==> src/rtl/memory_tester_seq_pkg.sv <==
// Shared definitions for the CPU-bus memory checker: FSM encodings and sizing helpers.
package memory_tester_seq_pkg;

  typedef enum logic [1:0] {
    ST_IDLE    = 2'd0,
    ST_FILLING = 2'd1,
    ST_PASS    = 2'd2,
    ST_FAIL    = 2'd3
  } state_t;

  localparam int unsigned CNT_W   = 8;
  localparam logic [CNT_W-1:0] CNT_MAX = 8'hFF;

  // Index width never drops below one bit so a single-entry window still has a port.
  function automatic int unsigned idx_width(input int unsigned n);
    return (n > 1) ? $clog2(n) : 1;
  endfunction

endpackage

==> src/rtl/memory_tester_seq.sv <==
// Memory checker on the CPU data bus: records writes into a small window, compares them
// against an expected image and reports a sticky pass/fail verdict.
//
// state   | meaning
// IDLE    | no write has hit the window since reset
// FILLING | writes arriving, image not yet complete
// PASS    | every entry written with its expected value
// FAIL    | wrong data or order violation seen; held until reset
module memory_tester_seq
  import memory_tester_seq_pkg::*;
#(
  parameter int unsigned              ADDR_SIZE     = 8,
  parameter logic [ADDR_SIZE-1:0]     BASE_ADDR     = 8'h80,
  parameter int unsigned              ARRAY_SIZE    = 4,
  parameter int unsigned              WORD_SIZE     = 8,
  parameter logic [ARRAY_SIZE*WORD_SIZE-1:0] ARRAY_CONTENT = 32'h08060402,
  parameter bit                       ORDERED       = 1'b0,
  parameter int unsigned              READ_LATENCY  = 1,
  localparam int unsigned             IDX_W         = idx_width(ARRAY_SIZE)
) (
  input  logic                 clk,
  input  logic                 reset,
  input  logic [ADDR_SIZE-1:0] addr,
  input  logic [WORD_SIZE-1:0] data_in,
  input  logic                 write_en,
  output logic [WORD_SIZE-1:0] data_out,
  output logic                 content_ok,
  output logic                 done,
  output logic                 error,
  output logic [CNT_W-1:0]     mismatch_count,
  output logic [IDX_W-1:0]     first_bad_index
);

  localparam int unsigned AXW = ADDR_SIZE + 1;

  state_t state, state_nxt;

  logic [WORD_SIZE-1:0]  mem      [ARRAY_SIZE];
  logic [WORD_SIZE-1:0]  exp_word [ARRAY_SIZE];
  logic [ARRAY_SIZE-1:0] written;
  logic [ARRAY_SIZE-1:0] match;
  logic [IDX_W-1:0]      next_index;
  logic                  order_err_q;
  logic                  bad_seen;
  logic [IDX_W-1:0]      first_bad_q;
  logic [CNT_W-1:0]      mismatch_q;

  logic [AXW-1:0]        addr_x, base_x, limit_x;
  logic                  hit;
  logic [IDX_W-1:0]      idx;
  logic                  wr_hit, data_ok, wrong_wr, order_bad, filling_phase;
  logic [WORD_SIZE-1:0]  rd_word;

  for (genvar g = 0; g < int'(ARRAY_SIZE); g++) begin : g_exp
    assign exp_word[g] = ARRAY_CONTENT[g*WORD_SIZE +: WORD_SIZE];
  end

  assign addr_x  = {1'b0, addr};
  assign base_x  = {1'b0, BASE_ADDR};
  assign limit_x = base_x + AXW'(ARRAY_SIZE);
  assign hit     = (addr_x >= base_x) && (addr_x < limit_x);
  assign idx     = IDX_W'(addr - BASE_ADDR);

  assign wr_hit        = hit && write_en;
  assign data_ok       = (data_in == exp_word[idx]);
  assign wrong_wr      = wr_hit && !data_ok;
  // Rewrites of an already-written entry never count as order violations.
  assign order_bad     = ORDERED && wr_hit && !written[idx] && (idx != next_index);
  assign filling_phase = (state == ST_IDLE) || (state == ST_FILLING);

  always_ff @(posedge clk or negedge reset) begin
    if (!reset) begin
      for (int i = 0; i < int'(ARRAY_SIZE); i++) mem[i] <= '0;
      written     <= '0;
      match       <= '0;
      next_index  <= '0;
      order_err_q <= 1'b0;
      bad_seen    <= 1'b0;
      first_bad_q <= '0;
      mismatch_q  <= '0;
    end else begin
      if (wr_hit) begin
        mem[idx]     <= data_in;
        written[idx] <= 1'b1;
        match[idx]   <= data_ok;
      end
      if (wr_hit && (idx == next_index) && (next_index != IDX_W'(ARRAY_SIZE - 1)))
        next_index <= next_index + 1'b1;
      if (order_bad)
        order_err_q <= 1'b1;
      if (wrong_wr && (mismatch_q != CNT_MAX))
        mismatch_q <= mismatch_q + 1'b1;
      if ((wrong_wr || order_bad) && filling_phase && !bad_seen) begin
        bad_seen    <= 1'b1;
        first_bad_q <= idx;
      end
    end
  end

  assign content_ok = (&written) && (&match);

  always_ff @(posedge clk or negedge reset) begin
    if (!reset) state <= ST_IDLE;
    else        state <= state_nxt;
  end

  // Decisions in FILLING look at registered post-write flags, so each write
  // takes effect on the verdict one clock later.
  always_comb begin
    state_nxt = state;
    unique case (state)
      ST_IDLE:    if (wr_hit) state_nxt = ST_FILLING;
      ST_FILLING: begin
        if (order_err_q)                  state_nxt = ST_FAIL;
        else if ((&written) && !(&match)) state_nxt = ST_FAIL;
        else if (content_ok)              state_nxt = ST_PASS;
      end
      ST_PASS:    if (wrong_wr) state_nxt = ST_FAIL;
      ST_FAIL:    state_nxt = ST_FAIL;
      default:    state_nxt = ST_IDLE;
    endcase
  end

  assign done            = (state == ST_PASS) || (state == ST_FAIL);
  assign error           = (state == ST_FAIL);
  assign mismatch_count  = mismatch_q;
  assign first_bad_index = first_bad_q;

  assign rd_word = hit ? mem[idx] : '0;

  if (READ_LATENCY == 0) begin : g_rd_comb
    assign data_out = rd_word;
  end else begin : g_rd_reg
    logic [WORD_SIZE-1:0] data_out_q;
    always_ff @(posedge clk or negedge reset) begin
      if (!reset) data_out_q <= '0;
      else        data_out_q <= rd_word;
    end
    assign data_out = data_out_q;
  end

endmodule

==> config.mk <==
export PLATFORM = ihp-sg13g2
export DESIGN_NAME = memory_tester_seq
export DESIGN_NICKNAME = d
export VERILOG_FILES = /design/src/rtl/memory_tester_seq_pkg.sv /design/src/rtl/memory_tester_seq.sv
export SDC_FILE = /design/constraint.sdc
export NUM_CORES = 1
export LEC_CHECK = 0
export BUFFER_PORTS_ARGS = -buffer_cell sg13g2_buf_2
export CAP_MARGIN = 10
export CORE_ASPECT_RATIO = 0.75
export CORE_UTILIZATION = 50
export DETAILED_ROUTE_END_ITERATION = 6
export PLACE_DENSITY = 0.74
export SLEW_MARGIN = 20
export SYNTH_ARGS = -nofsm -noshare
export SYNTH_HDL_FRONTEND = slang
export SYNTH_SLANG_ARGS = --single-unit
==> constraint.sdc <==
create_clock -name clk -period 1 [get_ports clk]
set_input_delay 0.05 -clock clk [delete_from_list [all_inputs] [get_ports clk]]
set_output_delay 0.05 -clock clk [all_outputs]
set_load 0.02 [all_outputs]
-- Word level (Yosys, flattened, before mapping)
Cells that the tools add are included.
- bits in registers: 61
- input port bits: 19
- output and inout port bits: 21
- $add $sub $neg: 2
- $lt $le $gt $ge: 6
- eq/ne operators: 8
- multiplexer cells: 18
- bitwise operators: 2
- reduce and logical (&&, ||, !) cells: 19
- operator list (kind ; count):
    $mux W8 ; 6
    $bmux W8 S2 ; 2
    $bwmux W32 ; 1
    $demux W8 S2 ; 1
    $logic_and A1 B1 Y1 ; 10
    $add A8 B1 Y8 const B ; 1
    $eq A8 B8 Y1 ; 1
    $ge A8 B8 Y1 const B ; 1
    $lt A8 B8 Y1 const B ; 1
    $mux W2 ; 4
    $ne A8 B8 Y1 const B ; 1
    $pmux W2 S4 ; 1
    $reduce_and A4 Y1 ; 2
    $bwmux W4 ; 1
    $eq A2 B2 Y1 const B ; 2
    $ne A2 B2 Y1 const B ; 2
    $or A4 B4 Y4 ; 1
    $ge A3 B3 Y1 const B ; 1
    $logic_not A1 Y1 ; 3
    $lt A2 B3 Y1 const B ; 1
    $lt A3 B1 Y1 const B ; 1
    $ne A3 B2 Y1 const B ; 1
    $not A2 Y3 ; 1
    $reduce_and A3 Y1 ; 1
    7 further kinds ; 8

-- Logic depth before layout (Yosys ltp)
Gate-level depths: netlist of run 1.
- depth in word-level cells: 10
- gate-level depth with buffers: 6

-- Worst setup path after synthesis of run 1
OpenSTA, ideal clock, no wires.
- path type: input port to flip-flop
- from: in addr[4]
- to: reg match[0]
- setup time: 0.122 ns
- data arrival time: 0.895 ns
- required time: 0.878 ns
- setup slack: -0.017 ns
- stages on the path: 5
- cell sequence: nor4_2 nand4_1 nor3_1 buf_2 mux2_1
- cells in the longest elaborated chain, start to end: 3
- elaborated cells on any way between the ends: 4
- RTL lines (what ; RTL line ; text):
    start, declared ; memory_tester_seq.sv:23 ; input logic [ADDR_SIZE-1:0] addr,
    $ge A8 B8 Y1 or $lt A8 B8 Y1 (tied branches) ; memory_tester_seq.sv:61 ; assign hit = (addr_x >= base_x) && (addr_x < limit_x);
    $logic_and A1 B1 Y1 * ; memory_tester_seq.sv:61 ;
    $logic_and A1 B1 Y1 * ; memory_tester_seq.sv:64 ; assign wr_hit = hit && write_en;
    end signal, assigned by index ; memory_tester_seq.sv:85 ; match[idx] <= data_ok;
    end, declared ; memory_tester_seq.sv:41 ; logic [ARRAY_SIZE-1:0] match;
Every way passes the cells marked *; elsewhere a longest branch is shown, timed or not.
A chain may end at the register's enable or synchronous reset.

-- Worst setup path after layout of run 1
- from: reg written[2]
- to: out content_ok
- cells in the longest elaborated chain, start to end: 2
- RTL lines (what ; RTL line ; text):
    start, declared ; memory_tester_seq.sv:40 ; logic [ARRAY_SIZE-1:0] written;
    start signal, assigned ; memory_tester_seq.sv:74 ; written <= '0;
    start signal, assigned by index ; memory_tester_seq.sv:84 ; written[idx] <= 1'b1;
    $reduce_and A4 Y1 ; memory_tester_seq.sv:100 ; assign content_ok = (&written) && (&match);
    $logic_and A1 B1 Y1 ; memory_tester_seq.sv:100 ;
    end, declared ; memory_tester_seq.sv:27 ; output logic content_ok,
Every way passes these cells.

==> results.json, run 1 <==
{
  "insertion_delay_ns": 0.33,
  "arrival_ns": 0.89,
  "synth_seq_cells": 61,
  "die_h_um": 120,
  "wl_per_cell_um": 26.6,
  "status": "complete, but fails checks",
  "max_slew_margin_pct": 91.1,
  "violations": "max-fanout violations",
  "dr_wl_metal4_um": 94,
  "synth_mux_area_share_pct": 21.1,
  "drv_fanout": 1,
  "vias": 1755,
  "synthCells": 191,
  "cts_sinks": 61,
  "cts_tree": "built",
  "wl_metal2_um": 4110,
  "drive_above_1_share_pct": 25.5,
  "end_kind": "output port",
  "worstMarginPinSlew_ns": 0.223,
  "power_density_nw_per_um2": 948,
  "drc_errors": 0,
  "maxCapViolations": 0,
  "drtAntennaViolNets": 0,
  "gp_congestion": 0.445,
  "nWellTaps": 0,
  "fin_skew_ns": 0.00231,
  "critPathMaxStageDelay_ns": 0.19,
  "drt_pass1_iterations": 4,
  "cts.clk_slew.worst_paths_ns": 0.03,
  "cts_buffers": 17,
  "n_antenna_cell": 0,
  "portBuffers": 39,
  "reg2reg_slack_ns": 0.07,
  "core_area_um2": 9380,
  "synth-simple-area-share_pct": 10.4,
  "most-common-layout-cells": "dfrbpq_1 (60), buf_2 (45), mux2_1 (39), buf_1 (33), buf_8 (16)",
  "synth_warnings": 1,
  "irDropWorstVdd_mv": 13.9,
  "layout_commonest_cell": "dfrbpq_1",
  "place_inst": 267,
  "cpLargestDelayFamily": "simple AND/OR/NAND/NOR gates",
  "grt_max_degree": 17,
  "worstPathCellList": "nand4_1, nor2_1, buf_2",
  "totalPowerFinal_uw": 5620,
  "root_buffer": "buf_4",
  "synth_compound_area_share_pct": 1.85,
  "fin_crit_ns": 0.938,
  "start_kind": "flop",
  "hold_violations": 0,
  "netlist_area_um2": 4800,
  "layout.cells.non_filler": 290,
  "start_util_pct": 51.2,
  "core.rowCount": 22,
  "ys_top_cells_by_area": "dfrbpq_1 (62%), mux2_1 (15%), mux4_1 (6.4%)",
  "syn_to_final_growth_pct": 23.5,
  "clk_path_buf_depth": 2,
  "setup_viol": 0,
  "ys_seq_area_share_pct": 62.3,
  "grt_pass1_vias": 1951,
  "fp.dieW_um": 148,
  "crit_type": "reg -> out",
  "dieArea_um2": 17800,
  "setup_ws_ns": 0.0622,
  "syn_nets": 210,
  "cts_htree_levels": 4,
  "dp_slack_ns": -0.108,
  "synth_comb_area_leader": "multiplexers",
  "grt_pass1_wl_um": 12300,
  "nets": 308,
  "max_freq_mhz": 1070,
  "dr.first_iter.drc_count": 104,
  "crit_path_max_fanout": 3,
  "hp-class": "in -> reg",
  "globalRouteTotalUtil_pct": 6.45,
  "finalCritPeriodShare_pct": 93.8,
  "dp_hpwl_um": 5910,
  "finish.instance_area_um2": 5930,
  "holdWs_ns": 0.0324,
  "vias_per_cell": 6.05,
  "required_ns": 0.95,
  "synth_top_area_share_pct": 62.3,
  "grt_overflow": 0,
  "crit_slowest_cell": "dfrbpq_2",
  "cellLeakagePower_uw": 0.258,
  "synth.avg_cell_area_um2": 25.1,
  "ios": 40,
  "antenna_found_initial": 0,
  "fillers": 442,
  "ys_types": 24,
  "synth_top_area_cell": "dfrbpq_1",
  "placed_area_um2": 5480,
  "route.metal3.wl_um": 3510,
  "wl_um": 7710,
  "drv_slew": 0,
  "cp_num_buf_inv": 1,
  "synthXorXnorAreaFrac_pct": 2.12
}
area by class of cell:
cell class / count / area, um2 / share of cell area (%)
Sequential cell: 61 / 2990 / 50.4
Multi-Input combinational cell: 114 / 1710 / 28.8
Timing Repair Buffer: 87 / 780 / 13.2
Clock buffer: 17 / 392 / 6.61
Inverter: 8 / 43.5 / 0.735
Clock inverter: 3 / 16.3 / 0.275
cells in the mapped netlist:
| cell | instances |
|---|---|
| buf_2 | 5 |
| buf_1 | 3 |
| a21o_1 | 2 |
| nor4_2 | 1 |
| nand3_1 | 5 |
| and2_1 | 3 |
| and3_1 | 1 |
| mux2_1 | 39 |
| nand4_1 | 7 |
| or2_1 | 5 |
| and4_1 | 2 |
| nor2_1 | 6 |
| a21oi_1 | 3 |
| nand2_1 | 2 |
| nand3b_1 | 2 |
| o21ai_1 | 4 |
| nand2b_1 | 1 |
| mux4_1 | 8 |
| xnor2_1 | 7 |
| nor3_1 | 6 |
| dfrbpq_1 | 61 |
| nor2b_1 | 9 |
| nor4_1 | 1 |
| inv_1 | 8 |
final timing paths:
check                                  start                 to  cells past startpoint
max                               written[2]         content_ok                      3
max in group asynchronous              reset            mem[15]                      4
max reg2reg                mismatch_count[6]  mismatch_count[0]                      6
min                               data_in[5]            mem[29]                      3
min in group asynchronous              reset  mismatch_count[5]                      2
min reg2reg                         bad_seen           bad_seen                      1
timing repair:
item                                   CTS  global route
gates resized for setup                  0             3
endpoints found under the hold margin    3             0
hold buffers                             1             0
setup endpoints to repair                0             5
setup buffers                            0             2
state kept, by name, indices dropped and copies added (netlist names):
name             flops
mismatch_count       8
data_out             8
written              4
state                2
first_bad_index      2
match                4
bad_seen             1
mem                 32
worst min-delay path, stage by stage:
cell    delay (ns)
buf_2         0.06
buf_1         0.10
mux2_1        0.12
routing by layer:
metal | share of wire [%] | vias to the layer above | global-route usage (%)
Metal5 | 0 | - | 0
Metal4 | 1.2 | 0 | 0
Metal3 | 45 | 26 | 10.8
Metal2 | 53 | 789 | 15.6
Metal1 | - | 940 | -
metrics by stage:
stage / TNS [ns] / utilization [%]
detailed placement: -3.93 / 58.4
finish: 0 / 63.2
global placement: -3.35 / 58.4
floorplan: 0 / -
global route: -0.00585 / 63.2
CTS: 0 / 63.0
power breakdown:
| group | internal [uW] | switching [uW] |
|---|---|---|
| registers | 3430 | 32.9 |
| clock network | 1210 | 665 |
| logic | 158 | 123 |
cells by family after synthesis:
family                    Yosys count
xor gates and xnor gates            7
buffers and inverters              16
and+or+nand+nor                    51
DFF                                61
AOI/OAI and AO/OA                   9
muxes                              47
Power figures use the tool's default switching activity.
==> run 2, diff against run 1 <==
--- a/config.mk
+++ b/config.mk
@@ -8,9 +8,9 @@
 export BUFFER_PORTS_ARGS = -buffer_cell sg13g2_buf_2
 export CAP_MARGIN = 10
 export CORE_ASPECT_RATIO = 0.75
-export CORE_UTILIZATION = 50
+export CORE_UTILIZATION = 30
 export DETAILED_ROUTE_END_ITERATION = 6
-export PLACE_DENSITY = 0.74
+export PLACE_DENSITY = 0.48
 export SLEW_MARGIN = 20
 export SYNTH_ARGS = -nofsm -noshare
 export SYNTH_HDL_FRONTEND = slang
==> results.json, run 2 (synthesis gave the netlist of run 1 again) <==
{
  "status": "complete, but fails checks",
  "violations": "max-fanout violations",
  "drv_fanout": 1,
  "globalRouteTotalUtil_pct": 4.77,
  "cts_htree_levels": 4,
  "crit_type": "reg -> reg",
  "fp.dieW_um": 181,
  "arrival_ns": 1.08,
  "cts_buffers": 17,
  "placed_area_um2": 5500,
  "portBuffers": 39,
  "nWellTaps": 0,
  "dp_slack_ns": -0.200,
  "grt_max_degree": 17,
  "reg2reg_slack_ns": 0.09,
  "core.rowCount": 28,
  "drtAntennaViolNets": 0,
  "layout_commonest_cell": "dfrbpq_1",
  "worstMarginPinSlew_ns": 0.225,
  "ios": 40,
  "wl_metal2_um": 4510,
  "totalPowerFinal_uw": 7020,
  "grt_overflow": 0,
  "power_density_nw_per_um2": 1120,
  "hold-path-endpoint": "mem[24]",
  "wl_per_cell_um": 29.9,
  "dr_wl_metal4_um": 3,
  "fillers": 910,
  "regMostFlops": "mem",
  "start_kind": "flop",
  "holdWs_ns": 0.0694,
  "max_slew_margin_pct": 91.0,
  "finish.instance_area_um2": 6300,
  "crit_path_max_fanout": 5,
  "cellLeakagePower_uw": 0.616,
  "max_freq_mhz": 1100,
  "syn_to_final_growth_pct": 31.2,
  "hold_violations": 0,
  "core_area_um2": 15400,
  "root_buffer": "buf_8",
  "final_util_pct": 40.9,
  "irDropWorstVdd_mv": 27.0,
  "route.metal3.wl_um": 4200,
  "dieArea_um2": 26200,
  "whs_path_depth": 3,
  "nets": 309,
  "vias_per_cell": 5.82,
  "fin_skew_ns": 0.00672,
  "r2r.worst_path.cells": 4,
  "fin_crit_ns": 0.905,
  "dp_hpwl_um": 6800,
  "reg2reg_from": "mismatch_count[1]",
  "drc_errors": 0,
  "hp-class": "in -> reg",
  "hold_start": "data_in[0]",
  "cts_tree": "built",
  "drive_above_1_share_pct": 27.1,
  "setup_viol": 0,
  "drv_slew": 0,
  "maxCapViolations": 0,
  "dr.first_iter.drc_count": 66,
  "rr_endpoint": "mismatch_count[6]",
  "wl_um": 8700,
  "n_antenna_cell": 0,
  "grt_pass1_wl_um": 13500,
  "largest_register_ffs": 32,
  "cts_sinks": 61,
  "grt_pass1_vias": 1895,
  "required_ns": 1.17,
  "cts.clk_slew.worst_paths_ns": 0.03,
  "drt_pass1_iterations": 4,
  "die_h_um": 145,
  "end_kind": "flop",
  "finalCritPeriodShare_pct": 90.5,
  "insertion_delay_ns": 0.29,
  "antenna_found_initial": 0,
  "cp-startpoint": "mismatch_count[1]",
  "gp_congestion": 0.453,
  "most-common-layout-cells": "dfrbpq_1 (59), buf_2 (49), mux2_1 (39), buf_1 (31), buf_16 (16)",
  "vias": 1693,
  "start_util_pct": 31.2,
  "setup_ws_ns": 0.0948,
  "clk_path_buf_depth": 2
}
==> run 2: changes by cell type in the layout (fill, tap and decap cells not counted), sizes merged <==
cell,before,now
buf,103,104
==> run 2: worst max-delay path by stage <==
stage | endpoint | slack [ns]
floorplan | match[0] | 0.005
global placement | mem[1] | -0.21
detailed placement | mem[0] | -0.20
CTS | mismatch_count[3] | 0.01
global route | content_ok | -0.0008
finish | mismatch_count[6] | 0.09
==> run 2: repair_timing <==
| action | CTS | global route |
|---|---|---|
| setup endpoints to repair | 0 | 5 |
| hold buffers | 1 | 0 |
| setup buffers | 0 | 1 |
| endpoints found under the hold margin | 1 | 0 |
| resized for setup | 0 | 5 |
==> run 2: report_power, final <==
group          switching [uW]  internal, uW
Sequential               32.5          3440
Clock                     874          2400
Combinational             127           158
Total                    1030          5990
==> run 2: cell type report <==
type / count / area (um2) / share of cell area [%]
sequential: 61 / 2990 / 47.5
multi-input combinational: 114 / 1710 / 27.1
timing repair buffer: 88 / 787 / 12.5
clock buffer: 17 / 749 / 11.9
inverter: 8 / 43.5 / 0.691
clock inverter: 3 / 16.3 / 0.259
==> run 2: layer usage <==
layer	share of wire, %	GRT usage (%)
Metal3	48	8.33
Metal5	0	0
Metal4	0.034	0
Metal2	52	11.0
==> run 2: per-stage QoR <==
step,TNS [ns],cells
finish,0,291
global route,-0.000766,291
CTS,0,290
detailed placement,-5.42,269
global placement,-5.26,269
floorplan,0,191
==> run 2: worst max-delay path, cell delays in order, from the launching register on <==
cell      delay, ns
dfrbpq_1       0.17
and2_1         0.12
and3_2         0.19
nand4_1        0.15
mux2_1         0.16
